Note: the PDK is modified. The flow below ran on IHP SG13G2 with a modified .lib file, in which the cells' delays, pin capacitances and power were randomly rescaled. The results are therefore not those of the original IHP SG13G2. The other PDK files (.lef, .gds, wire RC) are unchanged.

<file path="config.mk">
export PLATFORM = ihp-sg13g2
export DESIGN_NAME = microcode_seq_flat
export DESIGN_NICKNAME = d
export VERILOG_FILES = /design/src/rtl/microcode_seq_if.sv /design/src/rtl/microcode_seq.sv /design/src/flat_wrapper.sv
export SDC_FILE = /design/constraint.sdc
export NUM_CORES = 1
export LEC_CHECK = 0
export ABC_CLOCK_PERIOD_IN_PS = 820
export CAP_MARGIN = 20
export CORE_AREA = 20 20 83 86
export CTS_BUF_LIST = sg13g2_buf_4
export DETAILED_ROUTE_END_ITERATION = 6
export DIE_AREA = 0 0 103 106
export DONT_BUFFER_PORTS = 1
export LIB_FILES = /design/modified/sg13g2_stdcell_typ_1p20V_25C.lib
export PLACE_DENSITY = 0.75
export SYNTH_ARGS = -nofsm -noshare
export SYNTH_HDL_FRONTEND = slang
export SYNTH_SLANG_ARGS = --single-unit
</file>
<file path="constraint.sdc">
create_clock -name clk -period 0.82 [get_ports clk]
set_clock_uncertainty 0.1 [all_clocks]
set_input_delay 0.041 -clock clk [delete_from_list [all_inputs] [get_ports clk]]
set_output_delay 0.041 -clock clk [all_outputs]
set_load 0.01 [all_outputs]
</file>
<file path="src/rtl/microcode_seq_if.sv">
// Sequencer port bundle: fetch/bus handshake, CPU flags, control-word fields and
// sequencer outputs. The sequencer takes the slave side.
interface microcode_seq_if;
  logic [7:0] instr_byte;
  logic       instr_valid;
  logic       mem_ready;
  logic       flag_z;
  logic       flag_c;
  logic       ime;
  logic       irq_pending;
  logic       ctl_end;
  logic [9:0] ctl_next;
  logic       ctl_cond_en;
  logic [1:0] ctl_cond_sel;
  logic       ctl_cb_prefix;
  logic       ctl_halt;
  logic [9:0] uaddr;
  logic       instr_start;
  logic       irq_ack;
  logic       halted;
  logic       seq_err;

  modport master (
    output instr_byte, instr_valid, mem_ready, flag_z, flag_c, ime, irq_pending,
           ctl_end, ctl_next, ctl_cond_en, ctl_cond_sel, ctl_cb_prefix, ctl_halt,
    input  uaddr, instr_start, irq_ack, halted, seq_err
  );

  modport slave (
    input  instr_byte, instr_valid, mem_ready, flag_z, flag_c, ime, irq_pending,
           ctl_end, ctl_next, ctl_cond_en, ctl_cond_sel, ctl_cb_prefix, ctl_halt,
    output uaddr, instr_start, irq_ack, halted, seq_err
  );
endinterface

</file>
<file path="src/rtl/microcode_seq.sv">
// Microcode sequencer: drives the control-ROM address and walks each instruction's
// microwords, with CB chaining, conditional early exit, HALT, IRQ dispatch, watchdog.
module microcode_seq #(
  parameter logic [9:0] FETCH_ADDR = 10'd512,
  parameter logic [9:0] IRQ_ADDR   = 10'd520,
  parameter int         MAX_STEPS  = 15
) (
  input  logic             clk,
  input  logic             rst_n,
  microcode_seq_if.slave   bus
);
  localparam int SW = $clog2(MAX_STEPS + 1);

  typedef enum logic [1:0] {S_FETCH, S_EXEC, S_HALT} state_t;

  state_t        state_q, state_d;
  logic [9:0]    uaddr_q, uaddr_d;
  logic          cb_q, cb_d;
  logic [SW-1:0] step_q, step_d;
  logic          start_q, start_d;
  logic          ack_q, ack_d;
  logic          err_q, err_d;
  logic          halted;
  logic          cond_true;
  logic          boundary;
  logic          irq_take;

  always_ff @(posedge clk) begin
    if (!rst_n) begin
      state_q <= S_FETCH;
      uaddr_q <= FETCH_ADDR;
      cb_q    <= 1'b0;
      step_q  <= '0;
      start_q <= 1'b0;
      ack_q   <= 1'b0;
      err_q   <= 1'b0;
    end else begin
      state_q <= state_d;
      uaddr_q <= uaddr_d;
      cb_q    <= cb_d;
      step_q  <= step_d;
      start_q <= start_d;
      ack_q   <= ack_d;
      err_q   <= err_d;
    end
  end

  always_comb begin
    case (bus.ctl_cond_sel)
      2'd0:    cond_true = !bus.flag_z;
      2'd1:    cond_true =  bus.flag_z;
      2'd2:    cond_true = !bus.flag_c;
      default: cond_true =  bus.flag_c;
    endcase
  end

  assign boundary = bus.ctl_end || (bus.ctl_cond_en && !cond_true);
  assign irq_take = bus.irq_pending && bus.ime;

  always_comb begin
    state_d = state_q;
    uaddr_d = uaddr_q;
    cb_d    = cb_q;
    step_d  = step_q;
    start_d = 1'b0;
    ack_d   = 1'b0;
    err_d   = 1'b0;
    case (state_q)
      S_FETCH: begin
        if (bus.mem_ready && bus.instr_valid) begin
          uaddr_d = {1'b0, cb_q, bus.instr_byte};
          cb_d    = 1'b0;
          step_d  = '0;
          start_d = 1'b1;
          state_d = S_EXEC;
        end
      end
      S_EXEC: begin
        if (bus.mem_ready) begin
          // CB prefix re-enters FETCH directly, so no IRQ window opens mid-instruction
          if (bus.ctl_cb_prefix) begin
            cb_d    = 1'b1;
            uaddr_d = FETCH_ADDR;
            state_d = S_FETCH;
          end else if (bus.ctl_halt) begin
            uaddr_d = FETCH_ADDR;
            state_d = S_HALT;
          end else if (boundary) begin
            if (irq_take) begin
              uaddr_d = IRQ_ADDR;
              ack_d   = 1'b1;
              step_d  = '0;
            end else begin
              uaddr_d = FETCH_ADDR;
              state_d = S_FETCH;
            end
          end else if (step_q == SW'(MAX_STEPS)) begin
            err_d   = 1'b1;
            uaddr_d = FETCH_ADDR;
            state_d = S_FETCH;
          end else begin
            uaddr_d = bus.ctl_next;
            step_d  = step_q + 1'b1;
          end
        end
      end
      S_HALT: begin
        // Wake on any pending interrupt; dispatch it only if enabled
        if (bus.irq_pending) begin
          if (bus.ime) begin
            uaddr_d = IRQ_ADDR;
            ack_d   = 1'b1;
            step_d  = '0;
            state_d = S_EXEC;
          end else begin
            uaddr_d = FETCH_ADDR;
            state_d = S_FETCH;
          end
        end
      end
      default: begin
        uaddr_d = FETCH_ADDR;
        state_d = S_FETCH;
      end
    endcase
  end

  always_comb begin
    halted = (state_q == S_HALT);
  end

  assign bus.uaddr       = uaddr_q;
  assign bus.instr_start = start_q;
  assign bus.irq_ack     = ack_q;
  assign bus.seq_err     = err_q;
  assign bus.halted      = halted;
endmodule

</file>
<file path="src/flat_wrapper.sv">
// flat-port wrapper written by rule: the top's interface ports become plain ports
module microcode_seq_flat 
#(
  parameter logic [9:0] FETCH_ADDR = 10'd512,
  parameter logic [9:0] IRQ_ADDR   = 10'd520,
  parameter int         MAX_STEPS  = 15
)
  (clk, rst_n, bus_instr_byte, bus_instr_valid, bus_mem_ready, bus_flag_z, bus_flag_c, bus_ime, bus_irq_pending, bus_ctl_end, bus_ctl_next, bus_ctl_cond_en, bus_ctl_cond_sel, bus_ctl_cb_prefix, bus_ctl_halt, bus_uaddr, bus_instr_start, bus_irq_ack, bus_halted, bus_seq_err);
  microcode_seq_if bus_i ();
  input  logic clk;
  input  logic rst_n;
  input wire logic [$bits(bus_i.instr_byte)-1:0] bus_instr_byte;
  input wire logic [$bits(bus_i.instr_valid)-1:0] bus_instr_valid;
  input wire logic [$bits(bus_i.mem_ready)-1:0] bus_mem_ready;
  input wire logic [$bits(bus_i.flag_z)-1:0] bus_flag_z;
  input wire logic [$bits(bus_i.flag_c)-1:0] bus_flag_c;
  input wire logic [$bits(bus_i.ime)-1:0] bus_ime;
  input wire logic [$bits(bus_i.irq_pending)-1:0] bus_irq_pending;
  input wire logic [$bits(bus_i.ctl_end)-1:0] bus_ctl_end;
  input wire logic [$bits(bus_i.ctl_next)-1:0] bus_ctl_next;
  input wire logic [$bits(bus_i.ctl_cond_en)-1:0] bus_ctl_cond_en;
  input wire logic [$bits(bus_i.ctl_cond_sel)-1:0] bus_ctl_cond_sel;
  input wire logic [$bits(bus_i.ctl_cb_prefix)-1:0] bus_ctl_cb_prefix;
  input wire logic [$bits(bus_i.ctl_halt)-1:0] bus_ctl_halt;
  output wire logic [$bits(bus_i.uaddr)-1:0] bus_uaddr;
  output wire logic [$bits(bus_i.instr_start)-1:0] bus_instr_start;
  output wire logic [$bits(bus_i.irq_ack)-1:0] bus_irq_ack;
  output wire logic [$bits(bus_i.halted)-1:0] bus_halted;
  output wire logic [$bits(bus_i.seq_err)-1:0] bus_seq_err;
  assign bus_i.instr_byte = bus_instr_byte;
  assign bus_i.instr_valid = bus_instr_valid;
  assign bus_i.mem_ready = bus_mem_ready;
  assign bus_i.flag_z = bus_flag_z;
  assign bus_i.flag_c = bus_flag_c;
  assign bus_i.ime = bus_ime;
  assign bus_i.irq_pending = bus_irq_pending;
  assign bus_i.ctl_end = bus_ctl_end;
  assign bus_i.ctl_next = bus_ctl_next;
  assign bus_i.ctl_cond_en = bus_ctl_cond_en;
  assign bus_i.ctl_cond_sel = bus_ctl_cond_sel;
  assign bus_i.ctl_cb_prefix = bus_ctl_cb_prefix;
  assign bus_i.ctl_halt = bus_ctl_halt;
  assign bus_uaddr = bus_i.uaddr;
  assign bus_instr_start = bus_i.instr_start;
  assign bus_irq_ack = bus_i.irq_ack;
  assign bus_halted = bus_i.halted;
  assign bus_seq_err = bus_i.seq_err;
  microcode_seq #(.FETCH_ADDR(FETCH_ADDR), .IRQ_ADDR(IRQ_ADDR), .MAX_STEPS(MAX_STEPS)) u_core (.clk(clk), .rst_n(rst_n), .bus(bus_i));
endmodule
</file>
<file path="ihp-sg13g2_excerpts/config.mk">
# Excerpt of ihp-sg13g2/config.mk
# The design's config.mk overrides what is set with ?=.
export DONT_USE_CELLS += \
sg13g2_lgcp_1 \
sg13g2_sighold \
sg13g2_slgcp_1 \
sg13g2_dfrbp_2
export IO_PLACER_V ?= Metal2
export IO_PLACER_H ?= Metal3
export MIN_ROUTING_LAYER    ?= Metal2
export MAX_ROUTING_LAYER    ?= Metal5
</file>
<file path="ihp-sg13g2_excerpts/tech.lef">
# Excerpt of ihp-sg13g2/lef/sg13g2_tech.lef
LAYER Metal2
  TYPE ROUTING ;
  DIRECTION VERTICAL ;
  PITCH 0.48 ;
  WIDTH 0.20 ;
END Metal2
LAYER Metal3
  TYPE ROUTING ;
  DIRECTION HORIZONTAL ;
  PITCH 0.42 ;
  WIDTH 0.20 ;
END Metal3
LAYER Metal4
  TYPE ROUTING ;
  DIRECTION VERTICAL ;
  PITCH 0.48 ;
  WIDTH 0.20 ;
END Metal4
LAYER Metal5
  TYPE ROUTING ;
  DIRECTION HORIZONTAL ;
  PITCH 0.42 ;
  WIDTH 0.20 ;
END Metal5
# Excerpt of ihp-sg13g2/lef/sg13g2_stdcell.lef
SITE CoreSite
  CLASS CORE ;
  SIZE 0.48 BY 3.78 ;
END CoreSite
</file>
<file path="ihp-sg13g2_excerpts/setRC.tcl">
# Excerpt of ihp-sg13g2/setRC.tcl
# kohm/um and pF/um, for estimates until the routed wires are extracted.
set_layer_rc -layer Metal2 -resistance 2.53519E-03 -capacitance 1.69121E-04
set_layer_rc -layer Metal3 -resistance 1.54329E-03 -capacitance 1.82832E-04
set_layer_rc -layer Metal4 -resistance 6.31424E-04 -capacitance 1.66454E-04
set_layer_rc -layer Metal5 -resistance 6.84051E-04 -capacitance 8.57431E-05
set_wire_rc -signal -resistance 2.07259E-03 -capacitance 1.73072E-04
set_wire_rc -clock -resistance 2.48603E-03 -capacitance 1.44812E-04
</file>
<file path="ihp-sg13g2_excerpts/modified/cells.lib">
/* modified .lib: these are not the original PDK's values */
/* Excerpt of the modified library that the flow read. It holds, for a selection of cell families,
   the type with the most instances after synthesis of the first run. Some cells of the worst setup
   path after layout of the first run are included. Some of that path's arcs have their delay table,
   with only the index points near the path's slews and loads. Of an arc's conditions, only those
   that set its delay on the path are kept. Further tables are examples, with their first few index
   points only. Everything else is left out. */
/* /design/modified/sg13g2_stdcell_typ_1p20V_25C.lib (modified) */
library (sg13g2_stdcell_typ_1p20V_25C) {
  delay_model : table_lookup;
  capacitive_load_unit (1,pf);
  leakage_power_unit : "1pW";
  time_unit : "1ns";
  voltage_unit : "1V";
  nom_voltage : 1.2;
  power_lut_template (POWER_7x7ds1) {
    variable_1 : input_transition_time;
    variable_2 : total_output_net_capacitance;
  }
  lu_table_template (TIMING_DELAY_7x7ds1) {
    variable_1 : input_net_transition;
    variable_2 : total_output_net_capacitance;
  }
  power_lut_template (passive_POWER_7x1ds1) {
    variable_1 : input_transition_time;
  }
  cell (sg13g2_a21oi_1) {
    area : 9.072;
    cell_leakage_power : 99.595;
    pin (Y) {
      direction : "output";
      function : "!((A1*A2)+B1)";
      max_capacitance : 0.3;
      internal_power () {
        related_pin : "B1";
        rise_power (POWER_7x7ds1) {
          index_1 ("0.0186, 0.0966");
          index_2 ("0.001, 0.0234, 0.039");
          values ( \
            "0.00286621, 0.00343808, 0.00338533", \
            "0.00279024, 0.00312001, 0.0031814" \
          );
        }
      }
    }
    pin (A1) {
      direction : "input";
      capacitance : 0.00253169;
    }
    pin (A2) {
      direction : "input";
      capacitance : 0.00256157;
    }
    pin (B1) {
      direction : "input";
      capacitance : 0.00241776;
    }
  }
  cell (sg13g2_a22oi_1) {
    area : 10.8486;
    pin (Y) {
      direction : "output";
      function : "!((A1*A2)+(B1*B2))";
      max_capacitance : 0.3;
      timing () {
        related_pin : "A2";
        timing_sense : negative_unate;
        timing_type : combinational;
        when : "(A1 * B1)";
        cell_fall (TIMING_DELAY_7x7ds1) {
          index_1 ("0.0186, 0.0966, 0.174");
          index_2 ("0.001, 0.0234");
          values ( \
            "0.0333838, 0.0989129", \
            "0.0542141, 0.124672", \
            "0.0683853, 0.147207" \
          );
        }
      }
    }
    pin (A1) {
      direction : "input";
      capacitance : 0.00260703;
    }
    pin (A2) {
      direction : "input";
      capacitance : 0.00260038;
    }
    pin (B1) {
      direction : "input";
      capacitance : 0.00255181;
    }
    pin (B2) {
      direction : "input";
      capacitance : 0.00253293;
    }
  }
  cell (sg13g2_and3_1) {
    area : 12.7008;
    cell_leakage_power : 142.262;
    pin (X) {
      direction : "output";
      function : "(A*B*C)";
      max_capacitance : 0.3;
      timing () {
        related_pin : "A";
        timing_sense : positive_unate;
        timing_type : combinational;
        cell_rise (TIMING_DELAY_7x7ds1) {
          index_1 ("0.0186, 0.0966");
          index_2 ("0.001, 0.0234, 0.039");
          values ( \
            "0.0566373, 0.10427, 0.131967", \
            "0.076671, 0.124625, 0.152503" \
          );
        }
      }
    }
    pin (A) {
      direction : "input";
      capacitance : 0.00225679;
    }
    pin (B) {
      direction : "input";
      capacitance : 0.00223782;
    }
    pin (C) {
      direction : "input";
      capacitance : 0.00224501;
    }
  }
  cell (sg13g2_buf_1) {
    area : 7.2576;
    cell_leakage_power : 69.4997;
    pin (X) {
      direction : "output";
      function : "A";
      max_capacitance : 0.3;
    }
    pin (A) {
      direction : "input";
      capacitance : 0.00248973;
    }
  }
  cell (sg13g2_buf_4) {
    area : 14.5152;
    pin (X) {
      direction : "output";
      function : "A";
      max_capacitance : 1.2;
      timing () {
        related_pin : "A";
        timing_sense : positive_unate;
        timing_type : combinational;
        cell_rise (TIMING_DELAY_7x7ds1) {
          index_1 ("0.0966, 0.174");
          index_2 ("0.001, 0.0936");
          values ( \
            "0.0765422, 0.128761", \
            "0.0966069, 0.150507" \
          );
        }
      }
    }
    pin (A) {
      direction : "input";
      capacitance : 0.00407237;
    }
  }
  cell (sg13g2_dfrbpq_1) {
    area : 48.9888;
    cell_leakage_power : 500.306;
    pin (Q) {
      direction : "output";
      function : "IQ";
      max_capacitance : 0.3;
    }
    pin (CLK) {
      direction : "input";
      capacitance : 0.00232653;
      internal_power () {
        rise_power (passive_POWER_7x1ds1) {
          index_1 ("0.0186, 0.0966");
          values ( \
            "0.00950025, 0.00916803" \
          );
        }
      }
    }
    pin (D) {
      direction : "input";
      capacitance : 0.00119248;
    }
    pin (RESET_B) {
      direction : "input";
      capacitance : 0.00427279;
    }
    ff (IQ,IQN) {
      clear : "RESET_B'";
      clocked_on : "CLK";
      next_state : "D";
    }
  }
  cell (sg13g2_dfrbpq_2) {
    area : 50.8032;
    pin (Q) {
      direction : "output";
      function : "IQ";
      max_capacitance : 0.6;
      timing () {
        related_pin : "CLK";
        timing_sense : non_unate;
        timing_type : rising_edge;
        cell_rise (TIMING_DELAY_7x7ds1) {
          index_1 ("0.0186, 0.0966, 0.174");
          index_2 ("0.001, 0.0468, 0.078");
          values ( \
            "0.095463, 0.13637, 0.161198", \
            "0.116866, 0.157767, 0.182577", \
            "0.131508, 0.1724, 0.197186" \
          );
        }
      }
    }
    pin (CLK) {
      direction : "input";
      capacitance : 0.00233441;
    }
    pin (D) {
      direction : "input";
      capacitance : 0.00119556;
    }
    pin (RESET_B) {
      direction : "input";
      capacitance : 0.0043098;
    }
    ff (IQ,IQN) {
      clear : "RESET_B'";
      clocked_on : "CLK";
      next_state : "D";
    }
  }
  cell (sg13g2_inv_1) {
    area : 5.4432;
    cell_leakage_power : 64.8933;
    pin (Y) {
      direction : "output";
      function : "!(A)";
      max_capacitance : 0.3;
      timing () {
        related_pin : "A";
        timing_sense : negative_unate;
        timing_type : combinational;
        cell_rise (TIMING_DELAY_7x7ds1) {
          index_1 ("0.0186, 0.0966");
          index_2 ("0.001, 0.0234, 0.039");
          values ( \
            "0.0201534, 0.083199, 0.125574", \
            "0.0390367, 0.124831, 0.168895" \
          );
        }
      }
    }
    pin (A) {
      direction : "input";
      capacitance : 0.00286745;
    }
  }
  cell (sg13g2_mux2_1) {
    area : 18.144;
    cell_leakage_power : 214.315;
    pin (X) {
      direction : "output";
      function : "(!S*A0)+(S*A1)";
      max_capacitance : 0.3;
      timing () {
        related_pin : "A0";
        timing_sense : positive_unate;
        timing_type : combinational;
        cell_rise (TIMING_DELAY_7x7ds1) {
          index_1 ("0.0186, 0.0966");
          index_2 ("0.001, 0.0234, 0.039");
          values ( \
            "0.074652, 0.141382, 0.183326", \
            "0.108209, 0.175254, 0.217289" \
          );
        }
      }
    }
    pin (A0) {
      direction : "input";
      capacitance : 0.00250249;
    }
    pin (A1) {
      direction : "input";
      capacitance : 0.00259615;
    }
    pin (S) {
      direction : "input";
      capacitance : 0.00454528;
    }
  }
  cell (sg13g2_nand2_1) {
    area : 7.2576;
    cell_leakage_power : 68.2463;
    pin (Y) {
      direction : "output";
      function : "!(A*B)";
      max_capacitance : 0.3;
    }
    pin (A) {
      direction : "input";
      capacitance : 0.00328996;
    }
    pin (B) {
      direction : "input";
      capacitance : 0.00339506;
    }
  }
  cell (sg13g2_nand3_1) {
    area : 9.072;
    pin (Y) {
      direction : "output";
      function : "!(A*B*C)";
      max_capacitance : 0.3;
      timing () {
        related_pin : "A";
        timing_sense : negative_unate;
        timing_type : combinational;
        cell_fall (TIMING_DELAY_7x7ds1) {
          index_1 ("0.0186, 0.0966, 0.174");
          index_2 ("0.001, 0.0234");
          values ( \
            "0.0325079, 0.13338", \
            "0.0513712, 0.16064", \
            "0.0633686, 0.186723" \
          );
        }
      }
    }
    pin (A) {
      direction : "input";
      capacitance : 0.00328294;
    }
    pin (B) {
      direction : "input";
      capacitance : 0.00343082;
    }
    pin (C) {
      direction : "input";
      capacitance : 0.00339625;
    }
  }
  cell (sg13g2_nor2_1) {
    area : 7.2576;
    cell_leakage_power : 55.5587;
    pin (Y) {
      direction : "output";
      function : "!(A+B)";
      max_capacitance : 0.3;
    }
    pin (A) {
      direction : "input";
      capacitance : 0.00252376;
    }
    pin (B) {
      direction : "input";
      capacitance : 0.00242282;
    }
  }
  cell (sg13g2_nor2b_2) {
    area : 12.7008;
    pin (Y) {
      direction : "output";
      function : "!(A+!B_N)";
      max_capacitance : 0.6;
      timing () {
        related_pin : "B_N";
        timing_sense : positive_unate;
        timing_type : combinational;
        cell_rise (TIMING_DELAY_7x7ds1) {
          index_1 ("0.0186, 0.0966");
          index_2 ("0.001, 0.0468, 0.078");
          values ( \
            "0.0762006, 0.207563, 0.294667", \
            "0.113086, 0.244563, 0.331944" \
          );
        }
      }
    }
    pin (A) {
      direction : "input";
      capacitance : 0.00470747;
    }
    pin (B_N) {
      direction : "input";
      capacitance : 0.00222479;
    }
  }
  cell (sg13g2_o21ai_1) {
    area : 9.072;
    cell_leakage_power : 73.4512;
    pin (Y) {
      direction : "output";
      function : "!((A1+A2)*B1)";
      max_capacitance : 0.3;
      timing () {
        related_pin : "A1";
        timing_sense : negative_unate;
        timing_type : combinational;
        cell_rise (TIMING_DELAY_7x7ds1) {
          index_1 ("0.0186, 0.0966, 0.174");
          index_2 ("0.001, 0.0234, 0.039");
          values ( \
            "0.0401049, 0.134176, 0.19859", \
            "0.057209, 0.153619, 0.218203", \
            "0.0683304, 0.170259, 0.235079" \
          );
        }
      }
      internal_power () {
        related_pin : "B1";
        rise_power (POWER_7x7ds1) {
          index_1 ("0.0186, 0.0966, 0.174");
          index_2 ("0.001, 0.0234, 0.039");
          values ( \
            "0.00172614, 0.00224959, 0.00224182", \
            "0.00156982, 0.00200902, 0.00204874", \
            "0.00172095, 0.00186158, 0.00200056" \
          );
        }
      }
    }
    pin (A1) {
      direction : "input";
      capacitance : 0.00330412;
    }
    pin (A2) {
      direction : "input";
      capacitance : 0.00327379;
    }
    pin (B1) {
      direction : "input";
      capacitance : 0.00314544;
    }
  }
  cell (sg13g2_or3_1) {
    area : 12.7008;
    cell_leakage_power : 134.115;
    pin (X) {
      direction : "output";
      function : "(A+B+C)";
      max_capacitance : 0.3;
      timing () {
        related_pin : "A";
        timing_sense : positive_unate;
        timing_type : combinational;
        cell_rise (TIMING_DELAY_7x7ds1) {
          index_1 ("0.0186, 0.0966, 0.174");
          index_2 ("0.001, 0.0234, 0.039");
          values ( \
            "0.0393794, 0.0806402, 0.107303", \
            "0.0643196, 0.105821, 0.13246", \
            "0.0812758, 0.123443, 0.150059" \
          );
        }
      }
    }
    pin (A) {
      direction : "input";
      capacitance : 0.0028796;
    }
    pin (B) {
      direction : "input";
      capacitance : 0.00280567;
    }
    pin (C) {
      direction : "input";
      capacitance : 0.00266742;
    }
  }
  cell (sg13g2_tiehi) {
    area : 7.2576;
    cell_leakage_power : 42.9689;
    pin (L_HI) {
      direction : "output";
      function : "1";
    }
  }
}
</file>
Results with the modified .lib:
# == Use of the excerpt's cells after synthesis of the first run ==
# synth_cell_usage
lib_cell,n,total_area_um2
dfrbpq_1,20,979.8
a21oi_1,19,172.4
o21ai_1,17,154.2
a22oi_1,9,97.6
nor2_1,8,58.1
inv_1,8,43.5
nand2_1,7,50.8
mux2_1,5,90.7
nand3_1,5,45.4
buf_1,5,36.3
and3_1,3,38.1
buf_4,1,14.5
or3_1,1,12.7
tiehi,1,7.3
other types (11),29,310.3
total,138,2111.6

# == Cell delays on the worst setup path of the routed design of the first run ==
# Loads are pin plus wire capacitance. Wire resistance can move a delay away from a plain table lookup.
# layout_path_start
path_type,flip-flop to flip-flop
launch_clk_at_ns,0.1261
# layout_arcs
lib_cell,pins,edges,input_wire_delay_ns,input_transition_ns,fanout,load_cap_pF,cell_delay_ns
dfrbpq_2,CLK -> Q,rise -> rise,0.0000,0.0306,2,0.0090,0.1059
nor2b_2,B_N -> Y,rise -> rise,0.0002,0.0188,4,0.0195,0.1294
nand3_1,A -> Y,rise -> fall,0.0002,0.0948,1,0.0059,0.0749
nor3_2,B -> Y,fall -> rise,0.0001,0.0649,2,0.0146,0.1364
buf_4,A -> X,rise -> rise,0.0002,0.1255,8,0.0386,0.1053
a22oi_1,A2 -> Y,rise -> fall,0.0006,0.0384,1,0.0062,0.0543
a21oi_1,A2 -> Y,fall -> rise,0.0001,0.0487,1,0.0017,0.0482
# layout_capture
arrival_time_ns,0.7818
required_time_ns,0.7742
setup_slack_ns,-0.0076

Results with the modified .lib:
==> impl_metrics.yaml, run 1 <==
cells_and_area:
  n_antenna_cell: 0
  nets: 242
  areaGrowthSynthToFinish_pct: 38.23
  num-fill-cells: 155
  stdcell_count: 208
  drive_gt1_frac: 0.1010
global_routing:
  grtUsageTotal: 0.07234
  grt_antenna_before_repair: 0
  grt_max_degree: 19
  grt_pass1_wl_um: 8445
  grt_overflow: 0
  grt_pass1_vias: 1259
placed_design:
  dpl.cell_count: 171
  dp_hpwl_um: 3898
  port_buffers: 0
  gp_congestion: 0.5372
  place_ws_ns: -0.04418
logic_synthesis:
  avgSynthCellArea_um2: 15.30
  yosysWarnings: 1
  ys_ff_latch: 20
  synth-seq-area-share: 0.4640
  netlist_area_mm2: 0.002112
  synthCells: 138
  synth_cell_type_count: 25
timing:
  layout_setup_ws_ns: -0.007602
  worst_slew_pin_slew_ns: 0.1741
  setup_tns_ns: -0.01692
  whs_ns: 0.01848
  rsz0062_at_grt: "yes"
  timing.final.crit_period_ns: 0.8276
  setup_viol_count_final: 5
  fin_crit_sh: 1.009
  slew_headroom: 0.9306
  hold_viol_final: 0
  drv_fanout: 0
  timing.final.max_slew_violations: 0
  fmax_ghz: 1.208
worst_setup_path:
  end_kind: "register"
  arrival_ns: 0.78
  required_ns: 0.77
  cp-start-kind: "register"
  critPathBufInv: 1
  slowest_delay_ns: 0.14
  critical_path_class: "register to register"
  path_cells: "nor2b_2 -> nand3_1 -> nor3_2 -> buf_4 -> a22oi_1 -> a21oi_1"
  path_max_fanout: 8
  slowest_stage: "nor3_2"
  cp_top_family: "simple AND/OR/NAND/NOR gates"
route:
  vias_per_cell: 6.409
  dr.first_iter.drc_count: 123
  routed_wl_um: 5649
  ant_nets: 0
  wire_per_inst_um: 27.16
  first_pass_iters: 4
  drcViolationCount: 0
  vias: 1333
  wl_metal2_um: 3062
  wl_metal4_um: 356
  dr_wl_metal3_um: 2230
run:
  drv_cap: 0
status:
  status: "complete, but fails checks"
  violations: "setup timing"
clocking:
  numClockSinks: 20
  clk_pin_slew_ns: 0.03
  cts.path.max_buffers: 2
  insertion_delay_ns: 0.13
  cts_root_buffer: "buf_4"
  numCtsBuffers: 5
  htreeDepth: 2
  tritoncts: "built"
floorplanning:
  taps: 0
  die_y_um: 106
  design.core.area_mm2: 0.003774
  die_width_um: 103
  rows: 16
  dieArea_mm2: 0.01092
  io_pins: 46
  start_util: 0.5596
power_and_ir_drop:
  total_power_w: 0.002104
  power_density_mw_per_mm2: 720.6
  p_leak_nw: 56.86
  peakVddDrop_mv: 4.216
min_path:
  hold_class: "primary input to register"
through the flow:
| step | instance area (µm²) | util |
|---|---|---|
| after CTS | 2856 | 0.7567 |
| after detailed placement | 2350 | 0.6226 |
| after floorplan | 2253 | - |
| after global placement | 2350 | 0.6226 |
| final | 2919 | 0.7736 |
| after global routing | 2919 | 0.7736 |
what timing repair did:
action | CTS | global route
setup buffers | 3 | 2
resized for setup | 1 | 11
hold buffers | 25 | 0
pin swaps | 3 | 12
endpoints found under the setup margin | 9 | 18
endpoints found under the hold margin | 20 | 0
tightest hold or removal path, cell delays in order:
cell	delay, ns
nand4_1	0.03
nor3_1	0.03
a221oi_1	0.07
a21oi_1	0.05
layout make-up:
class | instances | area [µm²] | share of cell area
inverters | 8 | 47.17 | 0.01616
multi-input cells | 103 | 1043 | 0.3574
tie cells | 20 | 145.2 | 0.04972
flip-flops and latches | 20 | 983.4 | 0.3369
clock buffers | 5 | 72.58 | 0.02486
repair buffers | 52 | 627.8 | 0.2150
cells in the mapped netlist:
master | count | share of area
nand3_1 | 5 | 0.021
or3_1 | 1 | 0.0060
dfrbpq_1 | 20 | 0.46
nand2_1 | 7 | 0.024
nand4_1 | 2 | 0.010
a221oi_1 | 2 | 0.014
o21ai_1 | 17 | 0.073
and3_1 | 3 | 0.018
mux2_1 | 5 | 0.043
a21oi_1 | 19 | 0.082
nor4_1 | 4 | 0.021
inv_1 | 8 | 0.021
and2_1 | 3 | 0.013
nand2b_1 | 4 | 0.017
or2_1 | 1 | 0.0043
nor3_2 | 1 | 0.0077
nor3_1 | 5 | 0.021
tiehi | 1 | 0.0034
nor2_1 | 8 | 0.027
buf_4 | 1 | 0.0069
nand3b_1 | 2 | 0.012
and4_1 | 2 | 0.014
buf_1 | 5 | 0.017
nor2b_1 | 3 | 0.013
a22oi_1 | 9 | 0.046
cells by family (layout without fill, tap and decap cells):
logic type	after synthesis	after routing	share of synthesized area
and+or+nand+nor	51	51	0.2303
DFF	20	20	0.4640
other	1	20	0.003437
AOI/OAI and AO/OA	47	47	0.2147
buffers and inverters	14	65	0.04468
muxes	5	5	0.04296
final timing paths:
kind	start	end	slack (ns)	depth (start not counted)
worst max-delay path	u_core.state_q[0]$_SDFFE_PN0P_	u_core.bus.uaddr[0]$_SDFFE_PN0P_	-0.008	6
worst min register to register	u_core.cb_q$_SDFFE_PN0P_	u_core.cb_q$_SDFFE_PN0P_	0.09	2
worst max register to register	u_core.state_q[0]$_SDFFE_PN0P_	u_core.bus.uaddr[0]$_SDFFE_PN0P_	-0.008	6
worst min-delay path	bus_ctl_next[3]	u_core.bus.uaddr[3]$_SDFFE_PN0P_	0.02	4
power breakdown:
part	internal, W	total, W	switching [W]
Combinational	0.000199	0.000369	0.000169
Sequential	0.00121	0.00126	0.0000474
Clock	0.000267	0.000475	0.000208
cells in the final DEF, fill, tap and decap left out, types with 2 or more instances in the layout:
cell type / n
a21oi_1: 18
a22oi_1: 9
nor4_1: 4
mux2_1: 5
a221oi_1: 2
and2_1: 3
nand3b_1: 2
nor2b_1: 2
nand2b_1: 4
nand4_1: 2
buf_1: 20
nor3_1: 5
o21ai_1: 17
dfrbpq_2: 2
nand3_1: 5
nand2_1: 6
buf_2: 5
tiehi: 20
buf_4: 7
nor2_1: 8
inv_2: 2
and4_1: 2
inv_1: 6
and3_1: 2
dlygate4sd3_1: 25
dfrbpq_1: 18
metal layers:
layer / global-route usage / part of all wire
Metal4: 0 / 0.063
Metal3: 0.09941 / 0.39
Metal5: 0 / 0
Metal2: 0.2064 / 0.54
flip-flops by register name, summed over array words and instances (netlist names):
register,cells
u_core.cb_q,1
u_core.bus.seq_err,1
u_core.state_q,2
u_core.bus.irq_ack,1
u_core.bus.instr_start,1
u_core.step_q,4
u_core.bus.uaddr,10
Power figures use the tool's default switching activity.
==> run 2: changes to the inputs <==
- ABC_AREA: unset -> 1
- PLACE_DENSITY: 0.75 -> 0.73
Results with the modified .lib:
==> impl_metrics.yaml, run 2 <==
status:
  status: "complete, but fails checks"
  violations: "hold timing"
logic_synthesis:
  yosys.area.top_type_share: 0.4791
  netlist_area_mm2: 0.002045
  yosysWarnings: 1
  yosys_most_used_dff: "dfrbpq_1"
  synth-seq-area-share: 0.4791
  ys_ff_latch: 20
  yosysTopAreaCell: "dfrbpq_1"
  synth_cell_type_count: 26
  post-synth-top-count-cell: "a21oi_1"
  synthTopCellsByArea: "dfrbpq_1, a21oi_1, o21ai_1"
  avgSynthCellArea_um2: 14.50
  synthCells: 141
  synth_common_cells: "a21oi_1, o21ai_1, dfrbpq_1, nand2_1, nor2_1"
worst_setup_path:
  end_kind: "register"
  critical_path_class: "register to register"
  cp-start-kind: "register"
  required_ns: 0.77
  r2r_start: "u_core.state_q[1]$_SDFFE_PN0P_"
  cp-startpoint: "u_core.state_q[1]$_SDFFE_PN0P_"
  reg2reg_depth: 9
  path_max_fanout: 5
  arrival_ns: 0.75
timing:
  setup_tns_ns: 0
  rsz0062_at_grt: "yes"
  whs_ns: -0.09712
  worst_slew_pin_slew_ns: 0.1701
  timing.final.max_slew_violations: 0
  timing.final.crit_period_ns: 0.8006
  fmax_ghz: 1.249
  hold_viol_final: 5
  fin_crit_sh: 0.9764
  slew_headroom: 0.9322
  setup_viol_count_final: 0
  drv_fanout: 0
min_path:
  hold_path_depth: 2
  min_from: "bus_mem_ready"
  hold_class: "primary input to register"
cells_and_area:
  postLayoutCoreUtil: 0.7452
  regArea_um2: 983.4
  num-fill-cells: 174
  final_cell_mix: "dlygate4sd3_1, a21oi_1, o21ai_1"
  nets: 236
  areaGrowthSynthToFinish_pct: 37.53
  layout_commonest_cell: "dlygate4sd3_1"
  multiInputGateArea_um2: 985.2
  n_antenna_cell: 0
  drive_gt1_frac: 0.1683
  largest_reg_flops: 10
run:
  drv_cap: 0
clocking:
  clk_pin_slew_ns: 0.02
  cts.path.max_buffers: 2
  tritoncts: "built"
  htreeDepth: 2
  cts_root_buffer: "buf_4"
  numClockSinks: 20
  insertion_delay_ns: 0.12
  numCtsBuffers: 5
route:
  drcViolationCount: 0
  wire_per_inst_um: 24.10
  first_pass_iters: 4
  ant_nets: 0
  wl_metal2_um: 2839
  vias: 1101
  routed_wl_um: 4869
  vias_per_cell: 5.450
  dr.first_iter.drc_count: 137
  wl_metal4_um: 109
  dr_wl_metal3_um: 1920
floorplanning:
  die_width_um: 103
  dieArea_mm2: 0.01092
  io_pins: 46
  die_y_um: 106
  start_util: 0.5418
  design.core.area_mm2: 0.003774
  taps: 0
  rows: 16
power_and_ir_drop:
  peakVddDrop_mv: 5.761
  p_leak_nw: 59.12
  power_density_mw_per_mm2: 743.0
  total_power_w: 0.002089
global_routing:
  grt_pass1_vias: 1115
  grt_overflow: 0
  grt_antenna_before_repair: 0
  grt_pass1_wl_um: 7473
  grtUsageTotal: 0.06300
  grt_max_degree: 12
placed_design:
  gp_congestion: 0.5284
  dp_hpwl_um: 3588
  port_buffers: 0
## run 2: critical path, cell delays in order (launching register included)
cell and delay [ns]:
dfrbpq_2 0.12, inv_4 0.03, and2_2 0.06, nand2b_2 0.04, nor2_2 0.08, buf_2 0.07, nand2_2 0.04, a21oi_2 0.09
nand2_1 0.05, a21oi_1 0.04
## run 2: what timing repair did
action / in CTS / in global routing
resized for setup: 1 / 15
endpoints found under the setup margin: 1 / 15
pin swaps: 0 / 2
hold buffers: 25 / 1
endpoints found under the hold margin: 18 / 5
setup buffers: 0 / 5
## run 2: where the power goes
part / internal [W] / total [W] / switching (W)
registers: 0.00122 / 0.00127 / 0.0000515
logic: 0.000181 / 0.000360 / 0.000178
clock network: 0.000267 / 0.000458 / 0.000191
## run 2: logic make-up (layout without fill, tap and decap cells)
logic type / count (synthesis) / after routing / synth area share
buffers and inverters: 15 / 57 / 0.05324
flip-flops: 20 / 20 / 0.4791
AO/OA/AOI/OAI: 52 / 52 / 0.2440
other: 1 / 20 / 0.003549
AND/OR/NAND/NOR: 53 / 53 / 0.2201
## run 2: metrics by stage
step	worst slack, ns	area, µm²	hold slack [ns]	std cells
CTS	0.004285	2696	-0.09832	195
detailed placement	0.009826	2214	-0.003375	165
global placement	0.03040	2214	-0.006515	165
finish	0.01937	2812	-0.09712	202
floorplan	0.06889	2183	0.005739	160
global route	-0.02052	2812	-0.09525	202
## run 2: path summary, 6_finish.rpt
check | endpoint | slack [ns]
setup / recovery | u_core.step_q[3]$_SDFFE_PN0P_ | 0.02
setup reg to reg | u_core.step_q[3]$_SDFFE_PN0P_ | 0.02
hold / removal | u_core.bus.seq_err$_SDFF_PP0_ | -0.1
hold reg to reg | u_core.cb_q$_SDFFE_PN0P_ | 0.08
## run 2: cell type report
cell class                      count  area share
Clock buffer                        5     0.02581
Sequential cell                    20      0.3497
Multi-Input combinational cell    105      0.3503
Timing Repair Buffer               42      0.1994
Tie cell                           20     0.05161
Inverter                           10     0.02323
## run 2: layer usage
| metal | vias to the layer above | GRT usage | part of all wire |
|---|---|---|---|
| Metal4 | 0 | 0 | 0.022 |
| Metal2 | 477 | 0.1821 | 0.58 |
| Metal1 | 599 | - | - |
| Metal5 | - | 0 | 0 |
| Metal3 | 25 | 0.08492 | 0.39 |
==> run 3: changes to the inputs <==
- ABC_CLOCK_PERIOD_IN_PS: 820 -> 800
- PLACE_DENSITY: 0.73 -> 0.7
- clock period: 0.82 -> 0.8 ns (I/O delays scaled with it)
Results with the modified .lib:
==> impl_metrics.yaml, run 3 (synthesis gave the netlist of run 2 again) <==
status:
  status: "complete, but fails checks"
  violations: "hold timing"
min_path:
  hold_class: "primary input to register"
  min_from: "bus_ctl_next[9]"
  hold_end: "u_core.bus.uaddr[9]$_SDFFE_PN1P_"
  hold_path_depth: 3
clocking:
  cts_root_buffer: "buf_4"
  numClockSinks: 20
  insertion_delay_ns: 0.12
  numCtsBuffers: 5
  clk_pin_slew_ns: 0.03
  cts.path.max_buffers: 2
  tritoncts: "built"
  htreeDepth: 2
timing:
  slew_headroom: 0.9365
  rsz0062_at_grt: "yes"
  drv_fanout: 0
  hold_viol_final: 1
  setup_tns_ns: 0
  setup_viol_count_final: 0
  fin_crit_sh: 0.9616
  timing.final.max_slew_violations: 0
  worst_slew_pin_slew_ns: 0.1592
  timing.final.crit_period_ns: 0.7693
  fmax_ghz: 1.300
  whs_ns: -0.002946
worst_setup_path:
  cpMostUsedCell: "dlygate4sd3_1"
  required_ns: 0.74
  r2r_end: "u_core.step_q[2]$_SDFFE_PN0P_"
  slowest_stage: "dlygate4sd3_1"
  arrival_ns: 0.71
  r2r_start: "u_core.state_q[1]$_SDFFE_PN0P_"
  end_kind: "register"
  worst-r2r-setup-slack_ns: 0.03
  reg2reg_depth: 10
  path_max_fanout: 2
  path_cells: "dlygate4sd3_1 -> inv_1 -> o21ai_1 -> dlygate4sd3_1 -> nor4_1"
  slowest_delay_ns: 0.26
  critical_path_class: "primary input to register"
  cp-start-kind: "primary input"
cells_and_area:
  nets: 240
  areaGrowthSynthToFinish_pct: 40.91
  final_cell_mix: "dlygate4sd3_1, o21ai_1, a21oi_1, tiehi, dfrbpq_1"
  regArea_um2: 983.4
  postLayoutCoreUtil: 0.7635
  drive_gt1_frac: 0.2087
  multiInputGateArea_mm2: 0.001005
  n_antenna_cell: 0
  largest_reg_flops: 10
  num-fill-cells: 172
  layout_commonest_cell: "dlygate4sd3_1"
  fin_area_mm2: 0.002881
power_and_ir_drop:
  power_density_mw_per_mm2: 757.4
  total_power_w: 0.002182
  p_leak_nw: 57.54
  peakVddDrop_mv: 7.391
global_routing:
  grt_pass1_vias: 1150
  grt_overflow: 0
  grt_pass1_wl_um: 7473
  grt_max_degree: 12
  grt_antenna_before_repair: 0
  grtUsageTotal: 0.06464
floorplanning:
  start_util: 0.5418
  die_y_um: 106
  design.core.area_mm2: 0.003774
  rows: 16
  die_width_um: 103
  io_pins: 46
  dieArea_mm2: 0.01092
  taps: 0
route:
  ant_nets: 0
  vias: 1159
  routed_wl_um: 5131
  first_pass_iters: 4
  drcViolationCount: 0
  wire_per_inst_um: 24.91
  dr.first_iter.drc_count: 89
  vias_per_cell: 5.626
placed_design:
  gp_congestion: 0.5237
  placed_area_mm2: 0.002257
  port_buffers: 0
  dp_hpwl_um: 3658
run:
  drv_cap: 0
run 3: cell types whose count changed in the layout (fill, tap and decap cells not counted), sizes merged:
cell,before,now
dlygate4sd2,1,2
dlygate4sd3,25,24
buf,21,25
run 3: repair_timing:
| action | in CTS | in global routing |
|---|---|---|
| resized for setup | 5 | 19 |
| pin swaps | 0 | 5 |
| setup buffers | 0 | 7 |
| gates cloned | 0 | 0 |
| endpoints found under the hold margin | 20 | 0 |
| hold buffers | 26 | 0 |
| endpoints found under the setup margin | 11 | 18 |
run 3: final cells by class:
type / instances / share of cell area
tie: 20 / 0.05038
inverter: 10 / 0.02330
multi-input combinational: 105 / 0.3489
sequential: 20 / 0.3413
clock buffer: 5 / 0.02519
timing repair buffer: 46 / 0.2110
run 3: worst max path at each step:
stage                                    from                                to  depth (start not counted)
6_report                          bus_ctl_end     u_core.bus.seq_err$_SDFF_PP0_                          5
2_1_floorplan  u_core.state_q[1]$_SDFFE_PN0P_  u_core.bus.uaddr[0]$_SDFFE_PN0P_                          8
3_3_place_gp   u_core.state_q[0]$_SDFFE_PN0P_     u_core.step_q[1]$_SDFFE_PN0P_                          8
4_1_cts        u_core.state_q[1]$_SDFFE_PN0P_     u_core.step_q[2]$_SDFFE_PN0P_                          9
3_5_place_dp   u_core.state_q[0]$_SDFFE_PN0P_     u_core.step_q[2]$_SDFFE_PN0P_                          8
5_1_grt        u_core.state_q[1]$_SDFFE_PN0P_     u_core.step_q[2]$_SDFFE_PN0P_                          9
run 3: routing by layer:
metal	vias up	routed length, µm	global-route usage
Metal5	-	0	0
Metal4	0	201	0
Metal3	40	2000	0.09019
Metal2	513	2929	0.1825
Metal1	606	-	-
run 3: critical path, delay by kind of cell:
kind | cells | cell delay (ns)
buf+inv | 3 | 0.55
compound gates | 1 | 0.04
simple gates | 1 | 0.09
run 3: where the power goes:
| part | switching (W) | internal, W |
|---|---|---|
| clock | 0.000198 | 0.000273 |
| sequential | 0.0000534 | 0.00125 |
| combinational | 0.000195 | 0.000212 |
run 3: through the flow:
stage / setup slack, ns / instances
after global placement: 0.01588 / 167
after global routing: -0.02255 / 206
after detailed placement: -0.02013 / 167
after CTS: 0.01120 / 198
final: 0.03069 / 206
after floorplan: 0.04889 / 160
